`src/rtl/fetch_ctrl_pkg.sv`:
```
`default_nettype none
// ============================================================================
//  Module      : fetch_ctrl_pkg
//  Description : Shared state encoding, PC-source select codes and hazard
//                helper functions for the IF/ID front-end control sequencer.
//                The datapath 3:1 PC mux decodes the same PCSRC_* codes.
//  Revision    : 1.0 - initial release
// ============================================================================
package fetch_ctrl_pkg;

    // Sequencer states; 2'b11 is unused and recovers to BOOT.
    typedef enum logic [1:0] {
        ST_BOOT = 2'd0,
        ST_RUN  = 2'd1,
        ST_WAIT = 2'd2
    } fetch_state_t;

    // PC mux select codes shared with the fetch datapath.
    localparam logic [1:0] PCSRC_PLUS4  = 2'b00;  // sequential PC+4
    localparam logic [1:0] PCSRC_TARGET = 2'b01;  // PCTargetE (JAL / taken branch)
    localparam logic [1:0] PCSRC_JALR   = 2'b10;  // {ALUResultE[31:1],1'b0}

    // Redirect source selection; JALR wins over JAL/branch.
    function automatic logic [1:0] pcsrc_select(
        input logic jalr,
        input logic jump,
        input logic branch,
        input logic taken
    );
        if (jalr) begin
            return PCSRC_JALR;
        end else if (jump | (branch & taken)) begin
            return PCSRC_TARGET;
        end else begin
            return PCSRC_PLUS4;
        end
    endfunction

    // A load in E feeding a source of D; x0 never creates a dependency.
    function automatic logic load_use_hazard(
        input logic       load,
        input logic [4:0] rd,
        input logic [4:0] rs1,
        input logic [4:0] rs2
    );
        return load & (rd != 5'd0) & ((rd == rs1) | (rd == rs2));
    endfunction

endpackage : fetch_ctrl_pkg
`default_nettype wire

```
`src/rtl/fetch_hazard_sequencer_sat_counter.sv`:
```
`default_nettype none
// ============================================================================
//  Module      : sat_counter
//  Description : Up counter with synchronous clear that pins at all-ones
//                instead of wrapping. AtMax flags the pinned value.
//  Revision    : 1.0 - initial release
// ============================================================================
module sat_counter #(
    parameter int W = 16
) (
    input  logic         CLK,
    input  logic         RST,
    input  logic         Inc,
    input  logic         Clr,
    output logic [W-1:0] Q,
    output logic         AtMax
);

    logic [W-1:0] r_q;
    logic         w_at_max;

    assign w_at_max = &r_q;

    // Count register: clear has priority, increment holds once all-ones.
    always_ff @(posedge CLK or posedge RST) begin
        if (RST) begin
            r_q <= '0;
        end else if (Clr) begin
            r_q <= '0;
        end else if (Inc && !w_at_max) begin
            r_q <= r_q + {{(W-1){1'b0}}, 1'b1};
        end
    end

    assign Q     = r_q;
    assign AtMax = w_at_max;

endmodule : sat_counter
`default_nettype wire

```
`src/rtl/fetch_hazard_sequencer.sv`:
```
`default_nettype none
// ============================================================================
//  Module      : fetch_hazard_sequencer
//  Description : IF/ID front-end control. Holds the pipe for a boot window
//                after reset, bubbles load-use hazards, resolves E-stage
//                redirects, absorbs instruction-memory wait states and raises
//                a sticky fetch-timeout flag. Hazard outputs are combinational
//                from the registered state and the current inputs.
//  Revision    : 1.0 - initial release
// ============================================================================
module fetch_hazard_sequencer
    import fetch_ctrl_pkg::*;
#(
    parameter int BOOT_CYCLES = 4,     // 1..255
    parameter int TIMEOUT     = 1024,  // 2..65535
    parameter int CNT_W       = 16
) (
    input  logic             CLK,
    input  logic             RST,
    input  logic [4:0]       Rs1D,
    input  logic [4:0]       Rs2D,
    input  logic [4:0]       RdE,
    input  logic             LoadE,
    input  logic             JumpE,
    input  logic             JalrE,
    input  logic             BranchE,
    input  logic             TakenE,
    input  logic             ImemReady,
    output logic             StallF,
    output logic             StallD,
    output logic             FlushD,
    output logic             FlushE,
    output logic [1:0]       PCSrcE,
    output logic             Booting,
    output logic             ImemTimeout,
    output logic [CNT_W-1:0] StallCount
);

    localparam int         TO_W      = 16;
    localparam logic [7:0] BOOT_LAST = 8'(BOOT_CYCLES - 1);
    localparam logic [TO_W-1:0] TO_LAST = TO_W'(TIMEOUT - 1);

    fetch_state_t r_state;
    logic [7:0]   r_boot_cnt;
    logic         r_timeout;

    logic         w_booting;
    logic [1:0]   w_pcsrc;
    logic         w_redirect;
    logic         w_load_use;
    logic         w_stall_f;
    logic         w_stall_d;
    logic         w_flush_d;
    logic         w_flush_e;

    logic         w_to_inc;
    logic         w_to_clr;
    logic [TO_W-1:0] w_to_q;
    logic         w_to_at_max;
    logic         w_to_expired;

    logic         w_sc_inc;
    logic         w_sc_at_max;

    assign w_booting  = (r_state == ST_BOOT);
    assign w_pcsrc    = w_booting ? PCSRC_PLUS4
                                  : pcsrc_select(JalrE, JumpE, BranchE, TakenE);
    assign w_redirect = (w_pcsrc != PCSRC_PLUS4);
    assign w_load_use = load_use_hazard(LoadE, RdE, Rs1D, Rs2D);

    // Hazard priority: boot hold, redirect, imem wait, load-use, free-run.
    always_comb begin
        w_stall_f = 1'b0;
        w_stall_d = 1'b0;
        w_flush_d = 1'b0;
        w_flush_e = 1'b0;
        if (w_booting) begin
            w_stall_f = 1'b1;
            w_stall_d = 1'b1;
            w_flush_d = 1'b1;
            w_flush_e = 1'b1;
        end else if (w_redirect) begin
            // PC takes the target even while imem is stalled.
            w_flush_d = 1'b1;
            w_flush_e = 1'b1;
        end else if (!ImemReady || w_load_use) begin
            w_stall_f = 1'b1;
            w_stall_d = 1'b1;
            w_flush_e = 1'b1;
        end
    end

    // Wait-state counting starts with the first not-ready cycle (the RUN
    // cycle that enters WAIT), so TIMEOUT counts consecutive not-ready cycles.
    assign w_to_inc     = !w_booting && !ImemReady && !w_redirect;
    assign w_to_clr     = w_redirect || ImemReady;
    assign w_to_expired = (w_to_q == TO_LAST) || w_to_at_max;

    sat_counter #(
        .W (TO_W)
    ) u_timeout_cnt (
        .CLK   (CLK),
        .RST   (RST),
        .Inc   (w_to_inc),
        .Clr   (w_to_clr),
        .Q     (w_to_q),
        .AtMax (w_to_at_max)
    );

    // Stall cycles outside the boot window; gating at max keeps it quiet once pinned.
    assign w_sc_inc = !w_booting && w_stall_f && !w_sc_at_max;

    sat_counter #(
        .W (CNT_W)
    ) u_stall_cnt (
        .CLK   (CLK),
        .RST   (RST),
        .Inc   (w_sc_inc),
        .Clr   (1'b0),
        .Q     (StallCount),
        .AtMax (w_sc_at_max)
    );

    // Sequencer state, boot window counter and sticky timeout flag.
    always_ff @(posedge CLK or posedge RST) begin
        if (RST) begin
            r_state    <= ST_BOOT;
            r_boot_cnt <= 8'd0;
            r_timeout  <= 1'b0;
        end else begin
            case (r_state)
                ST_BOOT: begin
                    if (r_boot_cnt == BOOT_LAST) begin
                        r_state <= ST_RUN;
                    end else begin
                        r_boot_cnt <= r_boot_cnt + 8'd1;
                    end
                end
                ST_RUN: begin
                    if (!ImemReady && !w_redirect) begin
                        r_state <= ST_WAIT;
                    end
                end
                ST_WAIT: begin
                    // A redirect while waiting keeps WAIT; only a ready fetch leaves.
                    if (ImemReady) begin
                        r_state <= ST_RUN;
                    end
                end
                default: begin
                    r_state <= ST_BOOT;
                end
            endcase
            if (w_to_inc && w_to_expired) begin
                r_timeout <= 1'b1;
            end
        end
    end

    assign StallF      = w_stall_f;
    assign StallD      = w_stall_d;
    assign FlushD      = w_flush_d;
    assign FlushE      = w_flush_e;
    assign PCSrcE      = w_pcsrc;
    assign Booting     = w_booting;
    assign ImemTimeout = r_timeout;

endmodule : fetch_hazard_sequencer
`default_nettype wire
```
`config.mk`:
```
export PLATFORM = ihp-sg13g2
export DESIGN_NAME = fetch_hazard_sequencer
export DESIGN_NICKNAME = d
export VERILOG_FILES = /design/src/rtl/fetch_ctrl_pkg.sv /design/src/rtl/fetch_hazard_sequencer_sat_counter.sv /design/src/rtl/fetch_hazard_sequencer.sv
export SDC_FILE = /design/constraint.sdc
export NUM_CORES = 1
export LEC_CHECK = 0
export BUFFER_PORTS_ARGS = -buffer_cell sg13g2_buf_2
export CAP_MARGIN = 25
export CORE_MARGIN = 25
export CORE_UTILIZATION = 41
export DETAILED_ROUTE_END_ITERATION = 12
export GPL_ROUTABILITY_DRIVEN = 0
export PLACE_DENSITY = 0.65
export SYNTH_ARGS = -nofsm -noshare
export SYNTH_HDL_FRONTEND = slang
export SYNTH_SLANG_ARGS = --single-unit
```
`constraint.sdc`:
```
create_clock -name CLK -period 1.3 [get_ports CLK]
set_input_delay 0.26 -clock CLK [delete_from_list [all_inputs] [get_ports CLK]]
set_output_delay 0.26 -clock CLK [all_outputs]
set_load 0.005 [all_outputs]
```
---- Word-level counts from Yosys, hierarchy flattened ----
Index checks and enable logic that the tools add are counted.
cells by class
  multiplexer cells ....................... 16
  divide/modulo/power cells ............... 0
  magnitude comparators ................... 0
  reduce and logical (&&, ||, !) cells .... 24
  multipliers ............................. 0
  shifts and indexed selects .............. 0
  add/sub/neg operators ................... 3
  bitwise operators ....................... 6
  equal/unequal tests ..................... 9
operator list
  cell                                                                      number
  16-bit by 1-bit adder with 16-bit output (second input constant)          2
  16-bit 2-to-1 mux                                                         2
  16-bit AND reduction                                                      2
  16-bit by 10-bit equality test with 1-bit output (second input constant)  1
  5-bit equality test                                                       2
  2-bit 2-to-1 mux                                                          5
  8-bit by 1-bit adder with 8-bit output (second input constant)            1
  8-bit by 2-bit equality test with 1-bit output (second input constant)    1
  1-bit logical AND                                                         8
  1-bit 2-to-1 mux                                                          8
  2-bit one-hot mux with 3 select lines                                     1
  1-bit logical NOT                                                         5
  5-bit nonzero test                                                        1
  2-bit inequality test (second input constant)                             2
  2-bit nonzero test                                                        2
  1-bit AND                                                                 3
  1-bit logical OR                                                          3
  3-bit AND reduction                                                       1
  2-bit by 1-bit equality test with 1-bit output (second input constant)    1
  2-bit equality test (second input constant)                               1
  2-bit logical NOT                                                         1
  2-bit by 1-bit inequality test with 1-bit output (second input constant)  1
  1-bit bitwise OR                                                          2
  2-bit AND reduction                                                       1
  1-bit inverter                                                            1
word-level totals
  word-level logic and storage cells ...... 63
  input port bits ......................... 23
  output and inout bits ................... 24
  latch bits .............................. 0
  flip-flop bits (word level) ............. 43
  memories ................................ 0
  bits in writable memories ............... 0
  ROM bits ................................ 0

---- Depth between registers and ports, before layout ----
Gate-level depths: netlist of the first run.
  depth after elaboration ................. 11
  gate-level depth with buffers ........... 9
  mapped depth without buffers ............ 6

---- Modules after synthesis ----
From an unflattened synthesis of the first run, not the netlist that was laid out.
unflattened totals
  cell total of the unflattened synthesis .. 298
  area total of the unflattened synthesis .. 4,721.0 sq um
by module, submodules not included
  module                  area each (sq um)  cells each  seq. area each (sq um)  instances
  sat_counter             1,669.2            105         783.8                   2
  fetch_hazard_sequencer  1,382.5            88          538.9                   1

---- Worst setup path after synthesis of the first run ----
No wires, ideal clock.
  kind .................................... in2out
  start ................................... in RdE[1]
  end ..................................... out StallF
  path slack .............................. -0.092 ns
  arrival ................................. 1.132 ns
  stages .................................. 9
  path through ............................ xor2_1 -> nor3_1 -> a22oi_1 -> o21ai_1 -> buf_2 -> buf_2 -> inv_1 -> o21ai_1 -> buf_1
between the ends
  word-level cells in the longest chain between the ends .. 7
RTL lines
  item                                                              line                          source
  from (decl)                                                       fetch_hazard_sequencer.sv:22  input logic [4:0] RdE,
  5-bit equality test / 5-bit nonzero test (equally long branches)  fetch_ctrl_pkg.sv:46          return load & (rd != 5'd0) & ((rd == rs1) | (rd == rs2));
  1-bit bitwise OR / 1-bit AND (equally long branches)              fetch_ctrl_pkg.sv:46
  1-bit AND *                                                       fetch_ctrl_pkg.sv:46
  1-bit logical OR *                                                fetch_hazard_sequencer.sv:86  end else if (!ImemReady || w_load_use) begin
  1-bit 2-to-1 mux * (3 in a row)                                   n/a
  to (decl)                                                         fetch_hazard_sequencer.sv:29  output logic StallF,
Mark *: on every way between the ends. The rest lies on a longest branch, timed or not.

---- Worst setup path in the final report of the first run ----
  start ................................... in RdE[2]
  end ..................................... out StallD
between the ends
  word-level cells in the longest chain between the ends .. 7
RTL lines
  item                                                              line                          source
  5-bit equality test / 5-bit nonzero test (equally long branches)  fetch_ctrl_pkg.sv:46
  1-bit bitwise OR / 1-bit AND (equally long branches)              fetch_ctrl_pkg.sv:46
  1-bit AND *                                                       fetch_ctrl_pkg.sv:46
  1-bit logical OR *                                                fetch_hazard_sequencer.sv:86
  1-bit 2-to-1 mux *                                                fetch_hazard_sequencer.sv:86
  1-bit 2-to-1 mux *                                                fetch_hazard_sequencer.sv:82  end else if (w_redirect) begin
  1-bit 2-to-1 mux *                                                fetch_hazard_sequencer.sv:77  if (w_booting) begin
  to (decl)                                                         fetch_hazard_sequencer.sv:30  output logic StallD,
Marks and branches as above.

==> results of run 1 <==
state kept, by name, indices dropped and copies added, names as in the netlist:
register         cells
u_timeout_cnt.Q     16
r_state              2
ImemTimeout          1
u_stall_cnt.Q       16
r_boot_cnt           8
path summary, 6_finish.rpt:
kind / start / to / slack (ps) / cells after the start
max in group asynchronous: RST / u_stall_cnt.Q[12]$_DFFE_PP0P_ / 410 / 5
min in group asynchronous: RST / u_stall_cnt.Q[0]$_DFFE_PP0P_ / 400 / 2
worst max-delay path: RdE[2] / StallD / -50 / 9
worst min register to register: r_boot_cnt[1]$_DFFE_PP0P_ / r_boot_cnt[1]$_DFFE_PP0P_ / 280 / 1
worst max register to register: r_state[1]$_DFFE_PP0P_ / u_stall_cnt.Q[8]$_DFFE_PP0P_ / 80 / 7
worst min-delay path: ImemReady / r_state[1]$_DFFE_PP0P_ / 210 / 2
stage by stage:
stage / power (W) / cells
floorplan: 0.00250 / 242
global placement: 0.00273 / 315
detailed placement: 0.00274 / 316
CTS: 0.00331 / 333
global route: 0.00348 / 337
finish: 0.00330 / 337
layout make-up:
class / count / area [µm²] / area share
repair buffers: 88 / 949 / 0.181
clock buffers: 9 / 131 / 0.0249
flip-flops and latches: 43 / 2120 / 0.403
clock inverters: 5 / 27.2 / 0.00518
multi-input cells: 180 / 1950 / 0.372
inverters: 12 / 72.6 / 0.0138
per-layer routing:
metal	global-route usage	vias to the layer above
Metal5	0	-
Metal1	-	1045
Metal3	0.0789	19
Metal2	0.121	836
Metal4	0.000823	0
cells in the final DEF (no fill, tap or decap), types with 7 or more instances in the layout:
| master | instances |
|---|---|
| dfrbpq_1 | 38 |
| and2_1 | 8 |
| xor2_1 | 22 |
| nand4_1 | 13 |
| a21oi_1 | 7 |
| xnor2_1 | 19 |
| o21ai_1 | 7 |
| nor2_1 | 28 |
| buf_2 | 47 |
| inv_1 | 15 |
| nand2_1 | 15 |
| buf_1 | 29 |
| buf_4 | 13 |
| nand3_1 | 23 |
worst max-delay path, cell delays in order:
cell and delay (ps):
buf_16 60, xor2_1 110, nor3_2 100, a22oi_1 80
o21ai_1 90, buf_2 110, inv_4 30, o21ai_1 130
buf_2 130
power by group:
group          internal (W)  total (W)  switching [W]
combinational      0.000303   0.000621       0.000318
sequential          0.00204    0.00213      0.0000849
clock              0.000266   0.000558       0.000292
total               0.00261    0.00330       0.000695
cells by family (layout without fill, tap and decap cells):
kind of cell | Yosys count | in the layout | share of synthesized area
AOI/OAI and AO/OA | 21 | 21 | 0.0517
xor gates and xnor gates | 41 | 41 | 0.143
and+or+nand+nor | 114 | 114 | 0.247
muxes | 4 | 4 | 0.0174
buffers and inverters | 19 | 114 | 0.0365
DFF | 43 | 43 | 0.505
cell usage after synthesis, drive strengths merged (2+ instances only):
master   n
dfrbpq  43
nand2b   3
nor2b    3
o21ai    7
xor2    22
nor4     4
mux2     4
nor2    29
a21oi    8
and2     9
inv     12
nand3   23
buf      7
nand4   13
nand2   16
xnor2   19
and4     4
nor3     6
a22oi    2
a21o     3
timing repair:
item / CTS / global route
setup endpoints to repair: 3 / 28
gates resized for setup: 7 / 19
hold endpoints to repair: 0 / 0
setup buffers: 3 / 6
pin swaps: 9 / 21
==> run metrics, run 1 <==
min cycle time layout=roughly 1300 ps; number of library cell types mapped by synthesis=30; total power per unit cell area=about 630 nW/µm²; # rows=26; Netlist Area Pre-Place=~4200 µm²; number of top-level pins=47; pre-CTS worst setup slack=-126 ps; PnR worst setup slack=-45.6 ps; fraction of final layout cells sized beyond drive strength 1=0.249; TritonCTS buffer count=9; routed length on Metal2=4410 µm; largest driver fanout on the critical path=3; sequential-to-total area share from yosys stat=0.505; flops & latches, synth=between 40 and 50; Crit. End Element=primary output; Post-Syn Area per Cell=roughly 17 µm²; hold-fix buffers at CTS=0; result of the run=finished with violations; count of input and output buffers=46; well-tap cell count=0; Clock Pin Slew Worst Setup and Hold Paths=around 40 ps; DR DRC count=0; total nets after synthesis=between 200 and 300; via count of the first global-routing pass=just under 2000; worst endpoint data arrival time=1090 ps; wire length after detailed routing=slightly below 8000 µm; core box area=9860 µm²; crit path launch type=input pin; starting utilization of the core area=0.423; number of antenna diodes=0; largest area contributor in the netlist=dfrbpq_1; total global routing track utilization=0.0490; Clk Tree Root Cell=buf_4; final HPWL from detailed placement=roughly 6000 µm; setup clock skew after layout=3.25 ps; number of filler instances in the final layout=between 500 and 600; violated checks=setup timing; CTS sink cnt=43; count of endpoints failing setup in the final report=3; Total Nets Final=between 300 and 400; Pre-antenna DRT Iters=4; Achievable Freq=approximately 740 MHz; Chip Height=approximately 150 µm; hold slack=around 210 ps; DIE WIDTH=between 150 and 200 µm; wire length of the first global-routing pass=roughly 12000 µm; Synth top area share=0.505; area added between synthesis and finish=25.8%; deepest clock path buffer count=2; overall overflow remaining after global route=0; RSZ-0062 raised after global routing=yes; die area=about 23000 µm²; number of vias per cell=between 5 and 6; sum of negative setup slack=-108 ps; Detail Route Metal3 WL=between 3000 and 4000 µm; top routing layer in use=Metal4; number of antenna violations at the first check in global routing=0; synth warn=1; insertion delay of the later-clocked pin in the worst-skew pair=~230 ps; maximum resistive drop on vdd=between 0.02 and 0.03 V; area after detailed placement=slightly below 5000 µm²; final standard cell utilization of the core=0.532; reported max-cap violation count=0; pins over their slew limit=0; drt first-iter violations=96; max-fanout violation count=0; Metal4 wirelength from detailed routing=around 71 µm; Post-Syn Instances=242; routed wirelength normalized by instance count=23.4 µm; clock tree from TritonCTS=built; type of the tightest min-delay check=in2reg; number of hold violations in the final report=0; critical path type=in2out; top_reg_cell synth=dfrbpq_1; headroom to the max-slew limit=0.904; Vias=1900; final design instance area without fill=roughly 5200 µm²; ANT nets after route=0; CTS H-Tree Depth=3; worst-margin pin slew=about 240 ps; required time at the endpoint of the critical path=1040 ps; top post-synthesis cells by area=dfrbpq_1 (51%), xor2_1 (7.7%), xnor2_1 (6.6%); pin count of the biggest net entering global routing=9; share of the clock period used by the worst path after layout=1.04; leakage power of the design=between 300 and 400 nW
Note: power is estimated with default switching activity, not from simulation.
==> run 2: changes to the inputs <==
--- a/config.mk
+++ b/config.mk
@@ -7,11 +7,12 @@
 export LEC_CHECK = 0
 export BUFFER_PORTS_ARGS = -buffer_cell sg13g2_buf_2
 export CAP_MARGIN = 25
-export CORE_MARGIN = 25
+export CORE_MARGIN = 22
 export CORE_UTILIZATION = 41
 export DETAILED_ROUTE_END_ITERATION = 12
 export GPL_ROUTABILITY_DRIVEN = 0
 export PLACE_DENSITY = 0.65
+export SETUP_SLACK_MARGIN = 0.4
 export SYNTH_ARGS = -nofsm -noshare
 export SYNTH_HDL_FRONTEND = slang
 export SYNTH_SLANG_ARGS = --single-unit
==> constraint.sdc (replaced) <==
create_clock -name CLK -period 1.3 [get_ports CLK]
set_input_delay 0.13 -clock CLK [delete_from_list [all_inputs] [get_ports CLK]]
set_output_delay 0.13 -clock CLK [all_outputs]
set_load 0.005 [all_outputs]
==> run 2 against run 1 <==
  * Largest cell class unchanged
  * Hold slack got worse by 110 ps
  * Clock skew rose by 3.5 ps
  * The flow now finishes without violations
  * Critical path depth fell by 2
  * Cell count rose by 11%
==> run metrics, run 2 (synthesis gave the netlist of run 1 again) <==
core box area=9860 µm² (unchanged); crit path launch type=register; pins over their slew limit=0 (unchanged); CTS H-Tree Depth=3 (unchanged); TritonCTS buffer count=9 (unchanged); Most common cell on crit path=nand4_1; Max stage delay on crit path=190 ps (+60 ps); Chip Height=145 µm (-4.0%); sequential cell area=2140 µm² (+0.94%); worst endpoint data arrival time=1300 ps (+210 ps); # rows=26 (unchanged); setup clock skew after layout=6.71 ps (+3.46 ps); fraction of final layout cells sized beyond drive strength 1=0.324 (+0.0751); CP top delay family=simple AND/OR/NAND/NOR gates; wire length of the first global-routing pass=12700 µm (+3.1%); Pint=0.00277 W (+6.2%); commonest non-fill, non-tap cell in the layout=buf_1; overall overflow remaining after global route=0 (unchanged); required time at the endpoint of the critical path=1410 ps (+370 ps); count of input and output buffers=46 (unchanged); hold slack=99.8 ps (-108 ps); Clk Tree Root Cell=buf_4; max-fanout violation count=0 (unchanged); final HPWL from detailed placement=5810 µm (-3.6%); proportion of power drawn by flip-flops and latches=0.598 (-0.045); area after detailed placement=4780 µm² (-1.0%); switching part of the total=0.218 (+0.00742); number of hold violations in the final report=0 (unchanged); clock tree from TritonCTS=built; Clock Pin Slew Worst Setup and Hold Paths=40 ps (about the same); count of endpoints failing setup in the final report=0 (-3); hold-fix buffers at CTS=0 (unchanged); count of buffering cells on the critical path with inverters included=1 (-3); clock group share of total power=0.163 (-0.006); number of vias per cell=5.52 (-2.1%); largest driver fanout on the critical path=5 (+2); final design instance area without fill=5590 µm² (+6.5%); Total Nets Final=392 (+9.8%); combinational cell fraction of total power=0.239 (+0.051); via count of the first global-routing pass=2107 (+5.9%); Achievable Freq=837 MHz (+13%); insertion delay of the later-clocked pin in the worst-skew pair=230 ps (about the same); Crit. End Element=register; area added between synthesis and finish=34.1%; share of the clock period used by the worst path after layout=0.919 (-0.116); top routing layer in use=Metal4; result of the run=completed; DR DRC count=0 (unchanged); Critical Path, Cell by Cell=and4_1, and2_1, nand4_1, nor2_2, buf_2, nand4_1, xnor2_1; pin count of the biggest net entering global routing=9 (unchanged); reported max-cap violation count=0 (unchanged); leakage power of the design=296 nW (-6.0%); Pre-antenna DRT Iters=4 (unchanged); worst-margin pin slew=185 ps (-54.1 ps); routed length on Metal2=4630 µm (+4.9%); min cycle time layout=1190 ps (-151 ps); maximum resistive drop on vdd=0.00558 V (-78%); wire length after detailed routing=8190 µm (+3.6%); DIE WIDTH=145 µm (-4.0%); number of antenna violations at the first check in global routing=0 (unchanged); die area=21000 µm² (-7.8%); type of the tightest min-delay check=in2reg; number of top-level pins=47 (unchanged); CTS sink cnt=43 (unchanged); Metal4 wirelength from detailed routing=62 µm (-13%); routed wirelength normalized by instance count=21.9 µm (-6.4%); net switching power figure=0.000771 W (+11%); starting utilization of the core area=0.423 (unchanged); sum of negative setup slack=0 ps (+108 ps); most frequent cells in the layout=buf_1 (59), buf_2 (53), dfrbpq_1 (27), nand3_1 (23); headroom to the max-slew limit=0.926 (+0.0216); Vias=2058 (+8.3%); area of the multi-input gates=2020 µm² (+3.6%); number of filler instances in the final layout=553 (-2.5%); number of antenna diodes=0 (unchanged); RSZ-0062 raised after global routing=yes; Slowest-stage cell, CP=dfrbpq_1; Detail Route Metal3 WL=3500 µm (+2.4%); critical path type=reg2reg; deepest clock path buffer count=2 (unchanged); total global routing track utilization=0.0521 (+0.00312); well-tap cell count=0 (unchanged); total power per unit cell area=634 nW/µm² (+0.64%); drt first-iter violations=95 (-1.0%); ANT nets after route=0 (unchanged)
-- run 2: cell types whose count changed in the layout (fill, tap and decap cells not counted), sizes merged --
cell  change
buf      +36
-- run 2: cell type report --
cell class | instances | share of cell area
Multi-Input combinational cell | 180 | 0.362
Clock buffer | 10 | 0.0247
Sequential cell | 43 | 0.382
Inverter | 12 | 0.0140
Clock inverter | 5 | 0.00487
Timing Repair Buffer | 123 | 0.213
-- run 2: path summary, 6_finish.rpt --
| kind | from | end | slack, ps | cells past startpoint |
|---|---|---|---|---|
| worst max-delay path | u_stall_cnt.Q[0]$_DFFE_PP0P_ | u_stall_cnt.Q[10]$_DFFE_PP0P_ | 110 | 7 |
| worst min-delay path | ImemReady | r_state[1]$_DFFE_PP0P_ | 100 | 2 |
| worst max register to register | u_stall_cnt.Q[0]$_DFFE_PP0P_ | u_stall_cnt.Q[10]$_DFFE_PP0P_ | 110 | 7 |
| worst min register to register | r_boot_cnt[7]$_DFFE_PP0P_ | r_boot_cnt[7]$_DFFE_PP0P_ | 290 | 1 |
| max in group asynchronous | RST | u_stall_cnt.Q[12]$_DFFE_PP0P_ | 780 | 4 |
| min in group asynchronous | RST | r_boot_cnt[2]$_DFFE_PP0P_ | 140 | 2 |
-- run 2: worst register-to-register path, stage delays in order, from the launching register on --
cell and delay (ps):
dfrbpq_1 190, and4_1 180, and2_1 110, nand4_1 160
nor2_2 90, buf_2 120, nand4_1 120, xnor2_1 110
-- run 2: layer usage --
layer	track usage	up-vias
Metal5	0	-
Metal4	0	0
Metal3	0.0823	20
Metal2	0.132	918
Metal1	-	1120
-- run 2: what timing repair did --
action,4_1_cts,5_1_grt
setup buffers,31,19
resized for setup,32,21
pin swaps,31,16
endpoints found under the setup margin,49,49
-- run 2: power by group through the flow --
stage | clock [W] | combinational (W) | sequential, W
3_5_place_dp | 0 | 0.000576 | 0.00215
6_report | 0.000578 | 0.000847 | 0.00212
5_1_grt | 0.000647 | 0.000924 | 0.00213
4_1_cts | 0.000598 | 0.000766 | 0.00212
3_3_place_gp | 0 | 0.000571 | 0.00214
2_1_floorplan | 0 | 0.000368 | 0.00214
-- run 2: per-stage QoR --
| stage | power (W) | instances | utilization | setup WS [ps] |
|---|---|---|---|---|
| 2_1_floorplan | 0.00251 | 242 | - | 78.6 |
| 3_3_place_gp | 0.00271 | 308 | 0.485 | 64.6 |
| 3_5_place_dp | 0.00272 | 308 | 0.485 | 49.4 |
| 4_1_cts | 0.00348 | 354 | 0.542 | 102 |
| 5_1_grt | 0.00370 | 373 | 0.567 | 39.3 |
| 6_report | 0.00354 | 373 | 0.567 | 106 |
==> run 3: changes to the inputs <==
--- a/config.mk
+++ b/config.mk
@@ -11,6 +11,7 @@
 export CORE_UTILIZATION = 41
 export DETAILED_ROUTE_END_ITERATION = 12
 export GPL_ROUTABILITY_DRIVEN = 0
+export MAX_ROUTING_LAYER = Metal4
 export PLACE_DENSITY = 0.65
 export SETUP_SLACK_MARGIN = 0.4
 export SYNTH_ARGS = -nofsm -noshare
==> run 3 against run 2 <==
  * Non-clock buffer count is 2 lower
  * Sequential share of layout area about the same
  * Global-route usage rose by 2.0 points
  * Count of clock-buffer cells in the layout did not move
  * Fmax up 0.61%
  * Via count fell by 1.1%
  * Clock skew up 1.6 ps
  * Utilization is essentially flat
  * Flip-flop and latch count did not move
  * Worst setup slack better by 7.2 ps
  * Sequential power about the same
  * Critical endpoint unchanged
  * Largest power group unchanged
==> run metrics, run 3 (synthesis gave the netlist of run 1 again) <==
switching part of the total=0.216 (-0.00125); Critical Path Source=u_stall_cnt.Q[0]$_DFFE_PP0P_; headroom to the max-slew limit=0.912 (-0.0137); most frequent cells in the layout=buf_1 (56), buf_2 (53), dfrbpq_1 (27), nand3_1 (23); required time at the endpoint of the critical path=1410 ps (about the same); number of antenna diodes=0 (unchanged); reported max-cap violation count=0 (unchanged); core box area=9860 µm² (unchanged); starting utilization of the core area=0.423 (unchanged); clock tree from TritonCTS=built; wire length after detailed routing=8160 µm (-0.35%); max-fanout violation count=0 (unchanged); sequential cell area=2140 µm² (unchanged); total power per unit cell area=635 nW/µm² (+0.17%); Chip Height=145 µm (unchanged); pins over their slew limit=0 (unchanged); Vias=2036 (-1.1%); net switching power figure=0.000768 W (-0.37%); crit path launch type=register; drt first-iter violations=92 (-3.2%); well-tap cell count=0 (unchanged); DR DRC count=0 (unchanged); TritonCTS buffer count=9 (unchanged); worst-margin pin slew=220 ps (+34.2 ps); Crit. End Element=register; maximum resistive drop on vdd=0.00558 V (about the same); final HPWL from detailed placement=5810 µm (unchanged); area of the multi-input gates=2020 µm² (unchanged); # rows=26 (unchanged); insertion delay of the later-clocked pin in the worst-skew pair=230 ps (about the same); critical path type=reg2reg; deepest clock path buffer count=2 (unchanged); proportion of power drawn by flip-flops and latches=0.596 (-0.002); worst endpoint data arrival time=1290 ps (about the same); share of the clock period used by the worst path after layout=0.913 (-0.00555); count of endpoints failing setup in the final report=0 (unchanged); via count of the first global-routing pass=2124 (+0.81%); post-layout total power=0.00355 W (+0.21%); Pint=0.00278 W (+0.37%); Total Nets Final=390 (-0.51%); die area=21000 µm² (unchanged); clock group share of total power=0.163 (about the same); startpoint of the worst register-to-register path=u_stall_cnt.Q[0]$_DFFE_PP0P_; Pre-antenna DRT Iters=4 (unchanged); combinational cell fraction of total power=0.241 (+0.002); leakage power of the design=297 nW (+0.24%); number of top-level pins=47 (unchanged); sum of negative setup slack=0 ps (unchanged); count of input and output buffers=46 (unchanged); DIE WIDTH=145 µm (unchanged); CTS sink cnt=43 (unchanged); commonest non-fill, non-tap cell in the layout=buf_1; Clock Pin Slew Worst Setup and Hold Paths=40 ps (about the same); worst hold start=ImemReady; routed wirelength normalized by instance count=22.0 µm (+0.18%); Achievable Freq=842 MHz (+0.61%); overall overflow remaining after global route=0 (unchanged); result of the run=completed; largest driver fanout on the critical path=5 (unchanged); number of hold violations in the final report=0 (unchanged); number of filler instances in the final layout=552 (-0.18%); wire length of the first global-routing pass=12700 µm (+0.28%); min cycle time layout=1190 ps (-7.21 ps); type of the tightest min-delay check=in2reg; Clk Tree Root Cell=buf_4; number of antenna violations at the first check in global routing=0 (unchanged); total global routing track utilization=0.0725 (+0.0204); area added between synthesis and finish=34.1% (about the same); hold slack=103 ps (+3.33 ps); pin count of the biggest net entering global routing=9 (unchanged); fraction of final layout cells sized beyond drive strength 1=0.329 (+0.00444); CTS H-Tree Depth=3 (unchanged); number of vias per cell=5.49 (-0.54%); RSZ-0062 raised after global routing=yes; setup clock skew after layout=8.29 ps (+1.59 ps); ANT nets after route=0 (unchanged)
run 3: cell types whose count changed in the layout (fill, tap and decap cells not counted):
cell / before / now
buf_8: 9 / 10
buf_1: 59 / 56
run 3: worst paths after layout:
path,endpoint,slack [ps],cells past startpoint
max,u_stall_cnt.Q[10]$_DFFE_PP0P_,110,7
min,r_state[1]$_DFFE_PP0P_,100,2
max reg2reg,u_stall_cnt.Q[10]$_DFFE_PP0P_,110,7
min reg2reg,r_boot_cnt[7]$_DFFE_PP0P_,280,1
max in group asynchronous,u_stall_cnt.Q[12]$_DFFE_PP0P_,780,4
min in group asynchronous,r_boot_cnt[2]$_DFFE_PP0P_,140,2
run 3: repair_timing:
| item | CTS | global route |
|---|---|---|
| setup buffers | 31 | 17 |
| endpoints found under the setup margin | 49 | 49 |
| gates resized for setup | 32 | 22 |
| pin swaps | 31 | 22 |
| hold buffers | 0 | 0 |
run 3: area by class of cell:
cell class,count,share of cell area
repair buffers,121,0.213
inverters,12,0.0139
clock buffers,10,0.0247
multi-input cells,180,0.362
flip-flops and latches,43,0.382
clock inverters,5,0.00487
run 3: worst max-delay path: stages, from the launching register on:
cell      delay, ps
dfrbpq_1        190
and4_1          180
and2_1          110
nand4_1         160
nor2_2           90
buf_2           120
nand4_1         110
xnor2_1         110
run 3: power groups by stage:
| stage | combinational, W | sequential [W] | clock, W |
|---|---|---|---|
| global route | 0.000929 | 0.00213 | 0.000645 |
| floorplan | 0.000368 | 0.00214 | 0 |
| global placement | 0.000571 | 0.00214 | 0 |
| finish | 0.000854 | 0.00212 | 0.000579 |
| CTS | 0.000766 | 0.00212 | 0.000598 |
| detailed placement | 0.000576 | 0.00215 | 0 |
run 3: routing by layer:
| layer | GRT usage | wire length, µm | vias up |
|---|---|---|---|
| Metal3 | 0.0827 | 3500 | 14 |
| Metal1 | - | - | 1115 |
| Metal4 | 0.000876 | 86 | 0 |
| Metal5 | - | 0 | - |
| Metal2 | 0.131 | 4570 | 907 |
run 3: stage by stage:
| stage | setup slack, ps | cell area, µm² | instances | util |
|---|---|---|---|---|
| after floorplan | 78.6 | 4240 | 242 | - |
| after global placement | 64.6 | 4780 | 308 | 0.485 |
| after detailed placement | 49.4 | 4780 | 308 | 0.485 |
| after CTS | 102 | 5340 | 354 | 0.542 |
| after global routing | 42.6 | 5590 | 371 | 0.567 |
| final | 113 | 5590 | 371 | 0.567 |
